## src/rtl/uart_pkg.sv

```systemverilog
//------------------------------------------------------------------------------
// Module  : uart_pkg
// Brief   : Shared constants and capture-state encoding for the UART RX path.
// Rev     : 1.0
//------------------------------------------------------------------------------
`default_nettype none

package uart_pkg;

   localparam int         UART_DATA_W  = 8;
   localparam logic [7:0] DROP_CNT_MAX = 8'hFF;

   typedef enum logic [1:0] {
      CAP_IDLE = 2'd0,
      CAP_ACK  = 2'd1,
      CAP_WAIT = 2'd2
   } cap_state_t;

endpackage

`default_nettype wire

```

## src/rtl/uart_byte_fifo.sv

```systemverilog
//------------------------------------------------------------------------------
// Module  : uart_byte_fifo
// Brief   : First-word-fall-through synchronous byte FIFO with occupancy count.
// Rev     : 1.0
//------------------------------------------------------------------------------
`default_nettype none

module uart_byte_fifo
   import uart_pkg::*;
#(
   parameter int DEPTH  = 16,
   parameter int ADDR_W = 4
) (
   input  logic                   clk,
   input  logic                   rst,
   input  logic                   push,
   input  logic [UART_DATA_W-1:0] push_data,
   input  logic                   pop,
   output logic [UART_DATA_W-1:0] head_data,
   output logic [ADDR_W:0]        count,
   output logic                   full,
   output logic                   empty
);

   localparam logic [ADDR_W:0] DEPTH_CNT = (ADDR_W + 1)'(DEPTH);
   localparam logic [ADDR_W:0] CNT_ONE   = (ADDR_W + 1)'(1);
   localparam logic [ADDR_W-1:0] PTR_ONE = ADDR_W'(1);

   logic [UART_DATA_W-1:0] mem [DEPTH];
   logic [ADDR_W-1:0]      wr_ptr;
   logic [ADDR_W-1:0]      rd_ptr;
   logic                   do_push;
   logic                   do_pop;

   assign full      = (count == DEPTH_CNT);
   assign empty     = (count == '0);
   assign do_push   = push && !full;
   assign do_pop    = pop && !empty;
   assign head_data = mem[rd_ptr];

   // Storage is deliberately left out of reset; only the bookkeeping clears.
   always_ff @(posedge clk) begin
      if (do_push) begin
         mem[wr_ptr] <= push_data;
      end
   end

   always_ff @(posedge clk) begin
      if (rst) begin
         wr_ptr <= '0;
         rd_ptr <= '0;
         count  <= '0;
      end else begin
         if (do_push) begin
            wr_ptr <= wr_ptr + PTR_ONE;
         end
         if (do_pop) begin
            rd_ptr <= rd_ptr + PTR_ONE;
         end
         case ({do_push, do_pop})
            2'b10:   count <= count + CNT_ONE;
            2'b01:   count <= count - CNT_ONE;
            default: count <= count;
         endcase
      end
   end

endmodule

`default_nettype wire

```

## src/rtl/uart_rx_fifo.sv

```systemverilog
//------------------------------------------------------------------------------
// Module  : uart_rx_fifo
// Brief   : Captures UART receiver bytes with an RDN handshake into a FWFT FIFO.
// Rev     : 1.0
//------------------------------------------------------------------------------
`default_nettype none

module uart_rx_fifo
   import uart_pkg::*;
#(
   parameter int DEPTH  = 16,
   parameter int ADDR_W = 4
) (
   input  logic                   clk,
   input  logic                   rst,
   input  logic [UART_DATA_W-1:0] rx_data,
   input  logic                   rx_ready,
   output logic                   rx_rdn,
   output logic [UART_DATA_W-1:0] m_data,
   output logic                   m_valid,
   input  logic                   m_ready,
   output logic [ADDR_W:0]        count,
   output logic                   full,
   output logic                   empty,
   output logic                   overrun,
   output logic [7:0]             drop_cnt,
   input  logic                   clr_ovr
);

   cap_state_t state;
   logic       capture;
   logic       push;
   logic       drop;
   logic       pop;

   // A byte is taken only on entry from IDLE, so a held RX_READY yields one push.
   assign capture = (state == CAP_IDLE) && rx_ready;
   assign push    = capture && !full;
   assign drop    = capture && full;
   assign m_valid = !empty;
   assign pop     = m_valid && m_ready;

   uart_byte_fifo #(
      .DEPTH  (DEPTH),
      .ADDR_W (ADDR_W)
   ) u_fifo (
      .clk       (clk),
      .rst       (rst),
      .push      (push),
      .push_data (rx_data),
      .pop       (pop),
      .head_data (m_data),
      .count     (count),
      .full      (full),
      .empty     (empty)
   );

   always_ff @(posedge clk) begin
      if (rst) begin
         state  <= CAP_IDLE;
         rx_rdn <= 1'b1;
      end else begin
         case (state)
            CAP_IDLE: begin
               rx_rdn <= 1'b1;
               if (rx_ready) begin
                  state  <= CAP_ACK;
                  rx_rdn <= 1'b0;
               end
            end
            CAP_ACK: begin
               state  <= CAP_WAIT;
               rx_rdn <= 1'b1;
            end
            CAP_WAIT: begin
               rx_rdn <= 1'b1;
               if (!rx_ready) begin
                  state <= CAP_IDLE;
               end
            end
            default: begin
               state  <= CAP_IDLE;
               rx_rdn <= 1'b1;
            end
         endcase
      end
   end

   // A drop coinciding with a clear restarts the tally at one.
   always_ff @(posedge clk) begin
      if (rst) begin
         overrun  <= 1'b0;
         drop_cnt <= '0;
      end else if (drop) begin
         overrun <= 1'b1;
         if (clr_ovr) begin
            drop_cnt <= 8'd1;
         end else if (drop_cnt != DROP_CNT_MAX) begin
            drop_cnt <= drop_cnt + 8'd1;
         end
      end else if (clr_ovr) begin
         overrun  <= 1'b0;
         drop_cnt <= '0;
      end
   end

endmodule

`default_nettype wire

```

## config.mk

```make
export PLATFORM = asap7
export DESIGN_NAME = uart_rx_fifo
export DESIGN_NICKNAME = d
export VERILOG_FILES = /design/src/rtl/uart_pkg.sv /design/src/rtl/uart_byte_fifo.sv /design/src/rtl/uart_rx_fifo.sv
export SDC_FILE = /design/constraint.sdc
export NUM_CORES = 1
export LEC_CHECK = 0
export ABC_AREA = 1
export BUFFER_PORTS_ARGS = -buffer_cell BUFx2_ASAP7_75t_R
export CAP_MARGIN = 20
export CELL_PAD_IN_SITES_DETAIL_PLACEMENT = 0
export CELL_PAD_IN_SITES_GLOBAL_PLACEMENT = 2
export CORE_MARGIN = 2
export CORE_UTILIZATION = 41
export CORNER = TC
export CTS_CLUSTER_DIAMETER = 30
export DETAILED_ROUTE_END_ITERATION = 10
export GPL_TIMING_DRIVEN = 0
export MAX_ROUTING_LAYER = M5
export PLACE_DENSITY = 0.79
export SLEW_MARGIN = 40
export SYNTH_ARGS = -nofsm -noshare
export SYNTH_HDL_FRONTEND = slang
export SYNTH_SLANG_ARGS = --single-unit
```

## constraint.sdc

```tcl
# times in ps, capacitances in fF
create_clock -name clk -period 410 [get_ports clk]
set_input_delay 20.5 -clock clk [delete_from_list [all_inputs] [get_ports clk]]
set_output_delay 20.5 -clock clk [all_outputs]
set_load 0.5 [all_outputs]
```

==> flow_summary_export.csv, run 1 <==
group,metric,value,unit
setup_path,criticalPathCategory,"flip-flop to primary output",
sta,layout_min_cycle_time,391,ps
floorplanning,cell_rows,61,
setup_path,startpoint_type,"flip-flop",
global_routing,globalRoute.totalOverflow,0,
finish,antennaDiodeCount,0,
floorplanning,coreArea,274,sq um
routing,wire_length_reported_by_the_detailed_router,2750,um
finish,mostFrequentLayoutCell,"DFFHQNx1",
yosys,synth.yosys.warnings,1,
floorplanning,pin_count,39,
yosys,post_synth_num_cell_types,30,
power_and_ir_drop,cellLeakagePower,123,nW
placement,port_buffers,29,
power_and_ir_drop,clkPwrFrac,27.5,%
setup_path,reg2reg_depth,12,
sta,grt_setup_unrepaired,"no",
power_and_ir_drop,p_per_area,12400,mW/mm^2
yosys,synth_area,114,sq um
routing,post-route-drc-count,0,
clock_network,path_clk_slew,17,ps
global_routing,global_route_wire_length_before_repair,4030,um
clock_network,cts_tree,"done",
sta,final.setup_skew,5.42,ps
sta,finalHoldWorstSlack,4.35,ps
floorplanning,floorplan_die_area,428,sq um
clock_network,max-clock-path-buffers,2,
finish,finish.net_count,997,
sta,finalMaxSlewViolations,0,
routing,sum_of_m4_wire_segment_lengths_after_detailed_routing,121,um
yosys,synth_sequential_area_ratio,40.0,%
routing,detail_route.first_pass.iterations,3,
routing,drt_iter0_markers,137,
power_and_ir_drop,p_sw,527,uW
yosys,synth_top_cell_by_area,"DFFHQNx1",
setup_path,critical_path.endpoint_type,"primary output",
clock_network,htreeDepth,4,
floorplanning,fp.dieW,20.7,um
yosys,netlist.area_leader.share,40.0,%
clock_network,cts_num_sinks,157,
floorplanning,start_util,41.7,%
sta,slew_headroom,69.6,%
setup_path,worstReg2RegEnd,"u_fifo.count[3]$_SDFFE_PP0P_",
clock_network,cts_buffers,17,
global_routing,grt_max_degree,17,
setup_path,worst_setup_path_endpoint,"m_data[2]",
routing,route.layer.m2.wl,1320,um
setup_path,cp.arrival,371,ps
hold_path,hold_path.class,"primary input to flip-flop",
yosys,synth_area_per_cell,0.126,sq um
yosys,syn-instance-count,906,
sta,tightestPinTransition,97.3,ps
routing,vias_per_cell,6.88,
finish,final_standard_cell_utilization_of_the_core,46.6,%
yosys,share_of_flip_flops_with_an_asynchronous_set_or_reset,0,%
yosys,ys.flop_type,"DFFHQNx1",
yosys,syn-num-nets,921,
floorplanning,die_h,20.7,um
power_and_ir_drop,power.ir.vdd_worst,5.88,mV
setup_path,critical_path_required,390,ps
run,max-cap-violations,0,
setup_path,critical_path.reg2reg.startpoint,"u_fifo.count[0]$_SDFFE_PP0P_",
status,outcome,"finished, final reports clean",
global_routing,grt_util_all_layers,10.0,%
sta,timing.fmax,2.56,GHz
placement,dp_hpwl,1960,um
sta,period_utilisation_layout,95.4,%
finish,area_delta_synth_final,11.5,%
power_and_ir_drop,proportion_of_power_drawn_by_combinational_gates,34.6,%
clock_network,cts.root.buffer_cell,"BUFx4",
global_routing,grt_pass1_vias,6889,
sta,total_of_endpoints_with_negative_setup_slack_in_the_final_report,0,
routing,wl_m3,1260,um
yosys,yosys-top-cells-area,"DFFHQNx1 40%, AO21x1 11%, OA21x2 9.5%",
clock_network,clock_latency,85,ps
routing,dr_total_vias,7686,
power_and_ir_drop,switching_share,33.4,%
finish,final_layout_size_suffix_gt1_share,31.3,%
routing,drt-wirelength-per-cell,2.46,um
setup_path,setup_slack_on_the_worst_flop_to_flop_path,33,ps
setup_path,critPathMaxFanout,10,
power_and_ir_drop,seq_power_share,38.0,%
yosys,post_synthesis_register_bit_count,157,
sta,hold_viol,0,
routing,detail-route-antenna-nets,0,
finish,fillCellCount,1494,
finish,most_frequent_cells_in_the_layout,"156 x DFFHQNx1, 142 x AO21x1, 122 x NAND2x1",
placement,gp_routability_congestion,0.613,
power_and_ir_drop,internal,1.05,mW
[worst min path at each step]
stage | start | to | slack, ps | depth (start not counted)
3_5_place_dp | rst | state[1]$_SDFFE_PP0P_ | 49 | 2
3_3_place_gp | rst | state[1]$_SDFFE_PP0P_ | 49 | 2
6_report | rst | u_fifo.wr_ptr[3]$_SDFFE_PP0P_ | 4 | 5
2_1_floorplan | rx_ready | state[1]$_SDFFE_PP0P_ | 31 | 2
4_1_cts | rst | state[0]$_SDFFE_PP0P_ | 2 | 4
5_1_grt | rst | state[0]$_SDFFE_PP0P_ | 1 | 4
[cells by family after synthesis]
group / Yosys count / share of synthesized area [%]
flops: 157 / 40.0
xor+xnor: 7 / 0.982
simple gates: 270 / 22.2
buf+inv: 143 / 7.77
compound gates: 327 / 28.7
fa+ha+maj: 2 / 0.357
[critical path, stage by stage, from the launching register on]
cell,delay (ps)
DFFHQNx1,78
INVx1,32
BUFx2,41
AO21x1,28
AO21x1,28
NAND2x1,17
NOR2x1,15
OAI22x1,20
BUFx2,22
[routing by layer]
metal	GRT usage, %	share of wire (%)	vias to the layer above
M7	-	0	-
M6	-	0	0
M5	1.65	1.8	0
M4	1.41	4.4	43
M3	14.5	46	240
M2	19.9	48	4312
M1	-	-	3091
[what timing repair did]
item,in CTS,in global routing
setup buffers,1,1
pin swaps,1,0
endpoints found under the hold margin,67,0
resized for setup,0,1
hold buffers,26,0
endpoints found under the setup margin,1,1
[registers in the layout, summed over array words and instances, names as in the netlist, named ones only]
register       cells
u_fifo.mem       128
drop_cnt           8
u_fifo.count       5
u_fifo.rd_ptr      4
u_fifo.wr_ptr      4
state              2
overrun            1
rx_rdn             1
[synthesized netlist by cell type, drive strengths merged (5+ instances only)]
cell,n
DFFHQN,157
AO21,142
NAND2,137
OA21,106
NOR2,90
INV,82
BUF,61
AOI21,43
OAI21,25
AND2,23
AND3,14
OAI22,8
XOR2,5
[through the flow]
stage / TNS [ps] / std cells / instance area (sq um) / power, mW / worst slack, ps
5_1_grt: 0 / 1117 / 128 / 1.62 / 4.30
3_3_place_gp: -0.604 / 1057 / 120 / 1.15 / -0.604
2_1_floorplan: 0 / 906 / 114 / 1.04 / 22.3
4_1_cts: 0 / 1116 / 127 / 1.58 / 7.16
6_report: 0 / 1117 / 128 / 1.58 / 18.7
3_5_place_dp: 0 / 1057 / 120 / 1.15 / 1.31
[final cells by class]
cell class / count / area (sq um) / area share (%)
Buffer: 61 / 5.19 / 4.07
Clock buffer: 23 / 4.56 / 3.58
Clock inverter: 9 / 0.860 / 0.675
Inverter: 82 / 3.69 / 2.89
Multi-Input combinational cell: 606 / 59.7 / 46.8
Sequential cell: 157 / 45.8 / 35.9
Tap cell: 122 / 3.56 / 2.79
Timing Repair Buffer: 57 / 4.18 / 3.28
[power groups by stage]
stage / Combinational (mW) / Sequential [mW] / Clock, mW
finish: 0.545 / 0.599 / 0.433
global route: 0.570 / 0.602 / 0.450
CTS: 0.545 / 0.600 / 0.436
detailed placement: 0.538 / 0.615 / 0
global placement: 0.537 / 0.615 / 0
floorplan: 0.430 / 0.608 / 0
No activity file was read; power rests on OpenSTA's default activity.
==> run 2, diff against run 1 <==
RECOVER_POWER = 100   (was not set)
TNS_END_PERCENT = 1   (was not set)
==> flow_summary_export.csv, run 2 (same netlist as run 1, synthesis figures left out) <==
group,metric,value,unit
status,outcome,"finished, final reports clean",
clock_network,cts_buffers,17,
finish,finalInstanceArea,126,sq um
routing,detail-route-antenna-nets,0,
clock_network,clock_latency,85,ps
global_routing,globalRoute.totalOverflow,0,
finish,reg_top3,"u_fifo.mem: 128 flops, drop_cnt: 8 flops, u_fifo.count: 5 flops",
setup_path,critical_path_required,390,ps
routing,dr_total_vias,7660,
global_routing,grt_max_degree,17,
clock_network,htreeDepth,4,
clock_network,cts_num_sinks,157,
sta,timing.fmax,2.55,GHz
floorplanning,start_util,41.7,%
finish,largest_register_ff_count,128,
clock_network,cts_tree,"done",
sta,final.setup_skew,5.80,ps
setup_path,critical_path.endpoint_type,"primary output",
finish,fillCellCount,1505,
routing,post-route-drc-count,0,
routing,detail_route.first_pass.iterations,4,
placement,place_worst_setup_slack,1.31,ps
power_and_ir_drop,finalPower,1.57,mW
finish,final_layout_size_suffix_gt1_share,29.0,%
global_routing,grt_pass1_vias,6889,
clock_network,cts.root.buffer_cell,"BUFx4",
sta,fin_ws,18.0,ps
sta,period_utilisation_layout,95.6,%
finish,final_standard_cell_utilization_of_the_core,45.8,%
run,max-cap-violations,0,
routing,sum_of_m4_wire_segment_lengths_after_detailed_routing,122,um
routing,wl_m3,1250,um
routing,route.layer.m2.wl,1320,um
routing,drt-wirelength-per-cell,2.46,um
placement,port_buffers,29,
setup_path,setup_slack_on_the_worst_flop_to_flop_path,20,ps
floorplanning,coreArea,274,sq um
finish,footprint_of_the_multi_input_gates,58.5,sq um
sta,finalMaxSlewViolations,0,
routing,wire_length_reported_by_the_detailed_router,2750,um
setup_path,critical-path-max-stage-delay,78,ps
floorplanning,pin_count,39,
global_routing,global_route_wire_length_before_repair,4030,um
power_and_ir_drop,p_per_area,12500,mW/mm^2
power_and_ir_drop,power.ir.vdd_worst,6.33,mV
finish,mostFrequentLayoutCell,"DFFHQNx1",
sta,total_of_endpoints_with_negative_setup_slack_in_the_final_report,0,
setup_path,worst-path-buf-inv,3,
setup_path,cpLargestDelayFamily,"buffers and inverters",
clock_network,path_clk_slew,17,ps
finish,area_delta_synth_final,9.84,%
sta,slew_headroom,62.5,%
hold_path,hold_path.class,"primary input to flip-flop",
finish,largest_register,"u_fifo.mem",
finish,seqCellArea,45.8,sq um
setup_path,criticalPathCategory,"flip-flop to primary output",
setup_path,startpoint_type,"flip-flop",
sta,grt_setup_unrepaired,"no",
finish,antennaDiodeCount,0,
finish,finish.net_count,997,
placement,placed_cell_area,120,sq um
power_and_ir_drop,cellLeakagePower,119,nW
sta,hold_viol,0,
placement,dp_hpwl,1960,um
floorplanning,fp.dieW,20.7,um
setup_path,critical_path.cell_chain,"INVx1, BUFx2, AO21x1, AO21x1, NAND2x1, NOR2x1, OAI22x1, BUFx2",
setup_path,cp.arrival,372,ps
finish,most_frequent_cells_in_the_layout,"157 x DFFHQNx1, 142 x AO21x1, 136 x NAND2x1",
clock_network,max-clock-path-buffers,2,
setup_path,critical_path.slowest_cell,"DFFHQNx1",
setup_path,critPathMaxFanout,10,
routing,drt_iter0_markers,127,
placement,gp_routability_congestion,0.613,
floorplanning,die_h,20.7,um
sta,tightestPinTransition,120,ps
floorplanning,floorplan_die_area,428,sq um
floorplanning,cell_rows,61,
routing,vias_per_cell,6.86,
sta,layout_min_cycle_time,392,ps
global_routing,grt_util_all_layers,10.0,%
-- run 2: final timing paths --
check,start,endpoint,cells after the start
min reg2reg,u_fifo.mem[0][6]$_DFFE_PP_,u_fifo.mem[0][6]$_DFFE_PP_,3
min,rst,u_fifo.wr_ptr[3]$_SDFFE_PP0P_,5
max reg2reg,state[0]$_SDFFE_PP0P_,u_fifo.mem[15][3]$_DFFE_PP_,8
max,flip-flop,m_data[2],8
-- run 2: tightest hold or removal path, stage by stage --
cell	delay, ps
BUFx2	13
BUFx2	21
INVx1	10
AND2x2	20
AND2x2	17
-- run 2: final cells by class --
cell class              instances  area share [%]
plain buffers                  61            3.61
clock buffers                  23            3.63
clock inverters                 9           0.685
inverters                      82            2.90
multi-input cells             606            46.6
flip-flops and latches        157            36.5
well taps                     122            2.83
repair buffers                 57            3.31
-- run 2: timing repair --
action / 4_1_cts / 5_1_grt
gates resized for setup: 0 / 1
hold buffers: 26 / 0
endpoints found under the setup margin: 1 / 1
setup buffers: 1 / 1
pin swaps: 1 / 0
endpoints found under the hold margin: 67 / 0
-- run 2: power breakdown --
part	internal [mW]	switching, mW	total, mW
clock network	0.240	0.193	0.434
registers	0.555	0.0434	0.598
logic	0.252	0.286	0.537
total	1.05	0.522	1.57
-- run 2: layer usage --
| layer | global-route usage (%) | vias to the layer above | share of wire [%] |
|---|---|---|---|
| M4 | 1.41 | 50 | 4.4 |
| M7 | - | - | 0 |
| M2 | 19.9 | 4267 | 48 |
| M3 | 14.5 | 251 | 46 |
| M6 | - | 0 | 0 |
| M5 | 1.65 | 0 | 1.8 |
| M1 | - | 3092 | - |
-- run 2: stage by stage --
stage,cells,hold slack (ps),setup TNS [ps]
floorplan,906,30.7,0
global placement,1057,48.9,-0.604
detailed placement,1057,48.7,0
CTS,1116,1.54,0
global route,1117,1.27,0
finish,1117,4.18,0
==> run 3, diff against run 2 <==
--- a/config.mk
+++ b/config.mk
@@ -7,3 +7,2 @@
 export LEC_CHECK = 0
-export ABC_AREA = 1
 export BUFFER_PORTS_ARGS = -buffer_cell BUFx2_ASAP7_75t_R
@@ -18,2 +17,3 @@
 export GPL_TIMING_DRIVEN = 0
+export HOLD_SLACK_MARGIN = 6.0
 export MAX_ROUTING_LAYER = M5
==> constraint.sdc (replaced) <==
# times in ps, capacitances in fF
create_clock -name clk -period 410 [get_ports clk]
set_input_delay 82 -clock clk [delete_from_list [all_inputs] [get_ports clk]]
set_output_delay 82 -clock clk [all_outputs]
set_load 0.5 [all_outputs]
==> flow_summary_export.csv, run 3 <==
group,metric,value,unit
status,outcome,"finished with violations",
status,failing_checks,"negative setup slack",
clock_network,cts_num_sinks,157,
power_and_ir_drop,clkPwrFrac,27.2,%
sta,period_utilisation_layout,105,%
floorplanning,coreArea,264,sq um
setup_path,criticalPathCategory,"flip-flop to primary output",
global_routing,m2_usage,15.8,%
routing,dr_total_vias,7488,
placement,dp_hpwl,1850,um
sta,final.setup_skew,5.93,ps
yosys,synth_sequential_area_ratio,41.6,%
sta,tightestPinTransition,98.2,ps
hold_path,hold_path.class,"primary input to flip-flop",
sta,totalNegativeSetupSlack,-143,ps
yosys,synth_top_cell_by_area,"DFFHQNx1",
power_and_ir_drop,finalPower,1.64,mW
finish,antennaDiodeCount,0,
setup_path,startpoint_type,"flip-flop",
finish,mostFrequentLayoutCell,"DFFHQNx1",
floorplanning,floorplan_die_area,416,sq um
clock_network,max-clock-path-buffers,2,
yosys,syn-instance-count,869,
routing,route.layer.m2.wl,989,um
setup_path,critical_path.endpoint_type,"primary output",
routing,sum_of_m4_wire_segment_lengths_after_detailed_routing,153,um
power_and_ir_drop,seq_power_share,38.4,%
placement,gp_routability_congestion,0.614,
global_routing,groute.layer.m3.usage,15.7,%
floorplanning,pin_count,39,
yosys,yosys-top-cells-area,"DFFHQNx1 42%, NAND2x1 9.4%, AO21x1 7.9%",
yosys,synth_commonest_cells,"157 x DFFHQNx1, 118 x NAND2x1, 100 x AO21x1",
floorplanning,fp.dieW,20.4,um
yosys,post_synthesis_register_bit_count,157,
sta,layout_min_cycle_time,430,ps
sta,hold_viol,0,
run,max-cap-violations,0,
power_and_ir_drop,switching_share,30.1,%
finish,seqCellArea,45.8,sq um
global_routing,grt_util_all_layers,9.47,%
clock_network,cts_tree,"done",
routing,wl_m3,1290,um
finish,most_frequent_cells_in_the_layout,"157 x DFFHQNx1, 118 x NAND2x1, 100 x AO21x1",
yosys,share_of_flip_flops_with_an_asynchronous_set_or_reset,0,%
routing,detail_route.first_pass.iterations,4,
floorplanning,start_util,41.7,%
power_and_ir_drop,power.ir.vdd_worst,5.33,mV
clock_network,cts_buffers,17,
finish,fillCellCount,1368,
clock_network,cts.root.buffer_cell,"BUFx4",
yosys,synth_area,110,sq um
sta,fin_ws,-20.1,ps
finish,area_delta_synth_final,10.3,%
global_routing,grt_pass1_vias,7048,
power_and_ir_drop,p_sw,493,uW
yosys,netlist.area_leader.share,41.6,%
sta,slew_headroom,69.3,%
routing,wire_length_reported_by_the_detailed_router,2480,um
yosys,post_synth_num_cell_types,36,
yosys,ys.flop_type,"DFFHQNx1",
global_routing,busiest_layer,"M2",
finish,footprint_of_the_multi_input_gates,52.8,sq um
sta,finalMaxSlewViolations,0,
setup_path,cp.arrival,348,ps
floorplanning,cell_rows,60,
clock_network,post_cts_hold_buffer_count,0,
routing,drt_iter0_markers,137,
routing,post-route-drc-count,0,
global_routing,use_m4,1.99,%
routing,vias_per_cell,7.06,
yosys,synth.yosys.warnings,1,
setup_path,critPathMaxFanout,10,
yosys,syn-num-nets,884,
power_and_ir_drop,internal,1.14,mW
sta,grt_setup_unrepaired,"yes",
finish,largest_register_ff_count,128,
routing,detail-route-antenna-nets,0,
clock_network,path_clk_slew,16,ps
power_and_ir_drop,proportion_of_power_drawn_by_combinational_gates,34.4,%
global_routing,globalRoute.totalOverflow,0,
finish,reg_top3,"u_fifo.mem: 128 flops, drop_cnt: 8 flops, u_fifo.count: 5 flops",
global_routing,grt_max_degree,17,
yosys,yosys.cell_count.top_type,"DFFHQNx1",
power_and_ir_drop,p_per_area,13500,mW/mm^2
clock_network,htreeDepth,4,
yosys,synth_area_per_cell,0.127,sq um
finish,final_standard_cell_utilization_of_the_core,46.0,%
power_and_ir_drop,cellLeakagePower,118,nW
setup_path,critical_path_required,328,ps
finish,finish.net_count,943,
finish,final_layout_size_suffix_gt1_share,33.0,%
clock_network,clock_latency,86,ps
finish,largest_register,"u_fifo.mem",
routing,drt-wirelength-per-cell,2.34,um
placement,port_buffers,37,
sta,timing.fmax,2.32,GHz
floorplanning,die_h,20.4,um
sta,total_of_endpoints_with_negative_setup_slack_in_the_final_report,8,
global_routing,global_route_wire_length_before_repair,3760,um
-- run 3: cell types whose count changed in the layout (fill, tap and decap cells not counted), sizes merged, moves of 8 or more --
cell,delta
OA211,+63
AO21,-41
AOI21,-40
OA21,-38
OR3,+21
NAND2,-19
AND2,-14
OR2,+13
OAI21,-12
AND4,+8
INV,+8
NOR2,-8
OAI22,-8
-- run 3: routing by layer --
layer | vias up | part of all wire (%)
M1 | 2977 | -
M2 | 4176 | 40
M3 | 294 | 52
M4 | 41 | 6.2
M5 | 0 | 1.9
M6 | 0 | 0
M7 | - | 0
-- run 3: worst paths after layout --
path,from,end,slack [ps],depth (start not counted)
max,flip-flop,m_data[4],-20,7
min,rst,u_fifo.count[3]$_SDFFE_PP0P_,23,2
max reg2reg,u_fifo.count[3]$_SDFFE_PP0P_,u_fifo.count[4]$_SDFFE_PP0P_,24,10
min reg2reg,u_fifo.rd_ptr[0]$_SDFFE_PP0P_,flip-flop,65,2
-- run 3: through the flow --
step,hold slack (ps),instance area (sq um),std cells,setup slack (ps)
finish,23.5,121,1061,-20.1
global route,18.8,121,1061,-33.5
CTS,20.3,123,1061,-22.6
detailed placement,64.0,116,1026,8.13
global placement,64.0,116,1026,10.4
floorplan,62.5,110,869,56.9
-- run 3: cells by family after synthesis --
| kind of cell | after synthesis | share of synthesized area, % |
|---|---|---|
| adder cells (fa/ha/maj) | 2 | 0.371 |
| flip-flops | 157 | 41.6 |
| AO/OA/AOI/OAI | 252 | 23.3 |
| XOR/XNOR | 8 | 1.17 |
| buffers and inverters | 165 | 10.0 |
| AND/OR/NAND/NOR | 285 | 23.6 |
-- run 3: final cells by class --
class                   instances  share of cell area (%)
multi-input cells             547                    43.5
flip-flops and latches        157                    37.7
plain buffers                  73                    5.25
clock buffers                  24                    4.05
inverters                      92                    3.33
well taps                     120                    2.88
repair buffers                 40                    2.50
clock inverters                 8                   0.816
-- run 3: critical path, cell delays in order, from the launching register on --
cell      delay [ps]
DFFHQNx1          71
INVx2             25
BUFx6f            27
OA211x2           37
OR3x1             34
AND3x1            22
AO21x1            25
BUFx3             19
-- run 3: what timing repair did --
action	CTS	global route
setup endpoints to repair	8	8
cloned	0	0
resized for setup	39	3
setup buffers	3	0
pin swaps	0	2
-- run 3: power groups by stage --
| stage | sequential [mW] | clock, mW | combinational (mW) |
|---|---|---|---|
| detailed placement | 0.645 | 0 | 0.544 |
| finish | 0.629 | 0.445 | 0.563 |
| CTS | 0.631 | 0.449 | 0.569 |
| floorplan | 0.639 | 0 | 0.442 |
| global route | 0.632 | 0.464 | 0.591 |
| global placement | 0.644 | 0 | 0.540 |
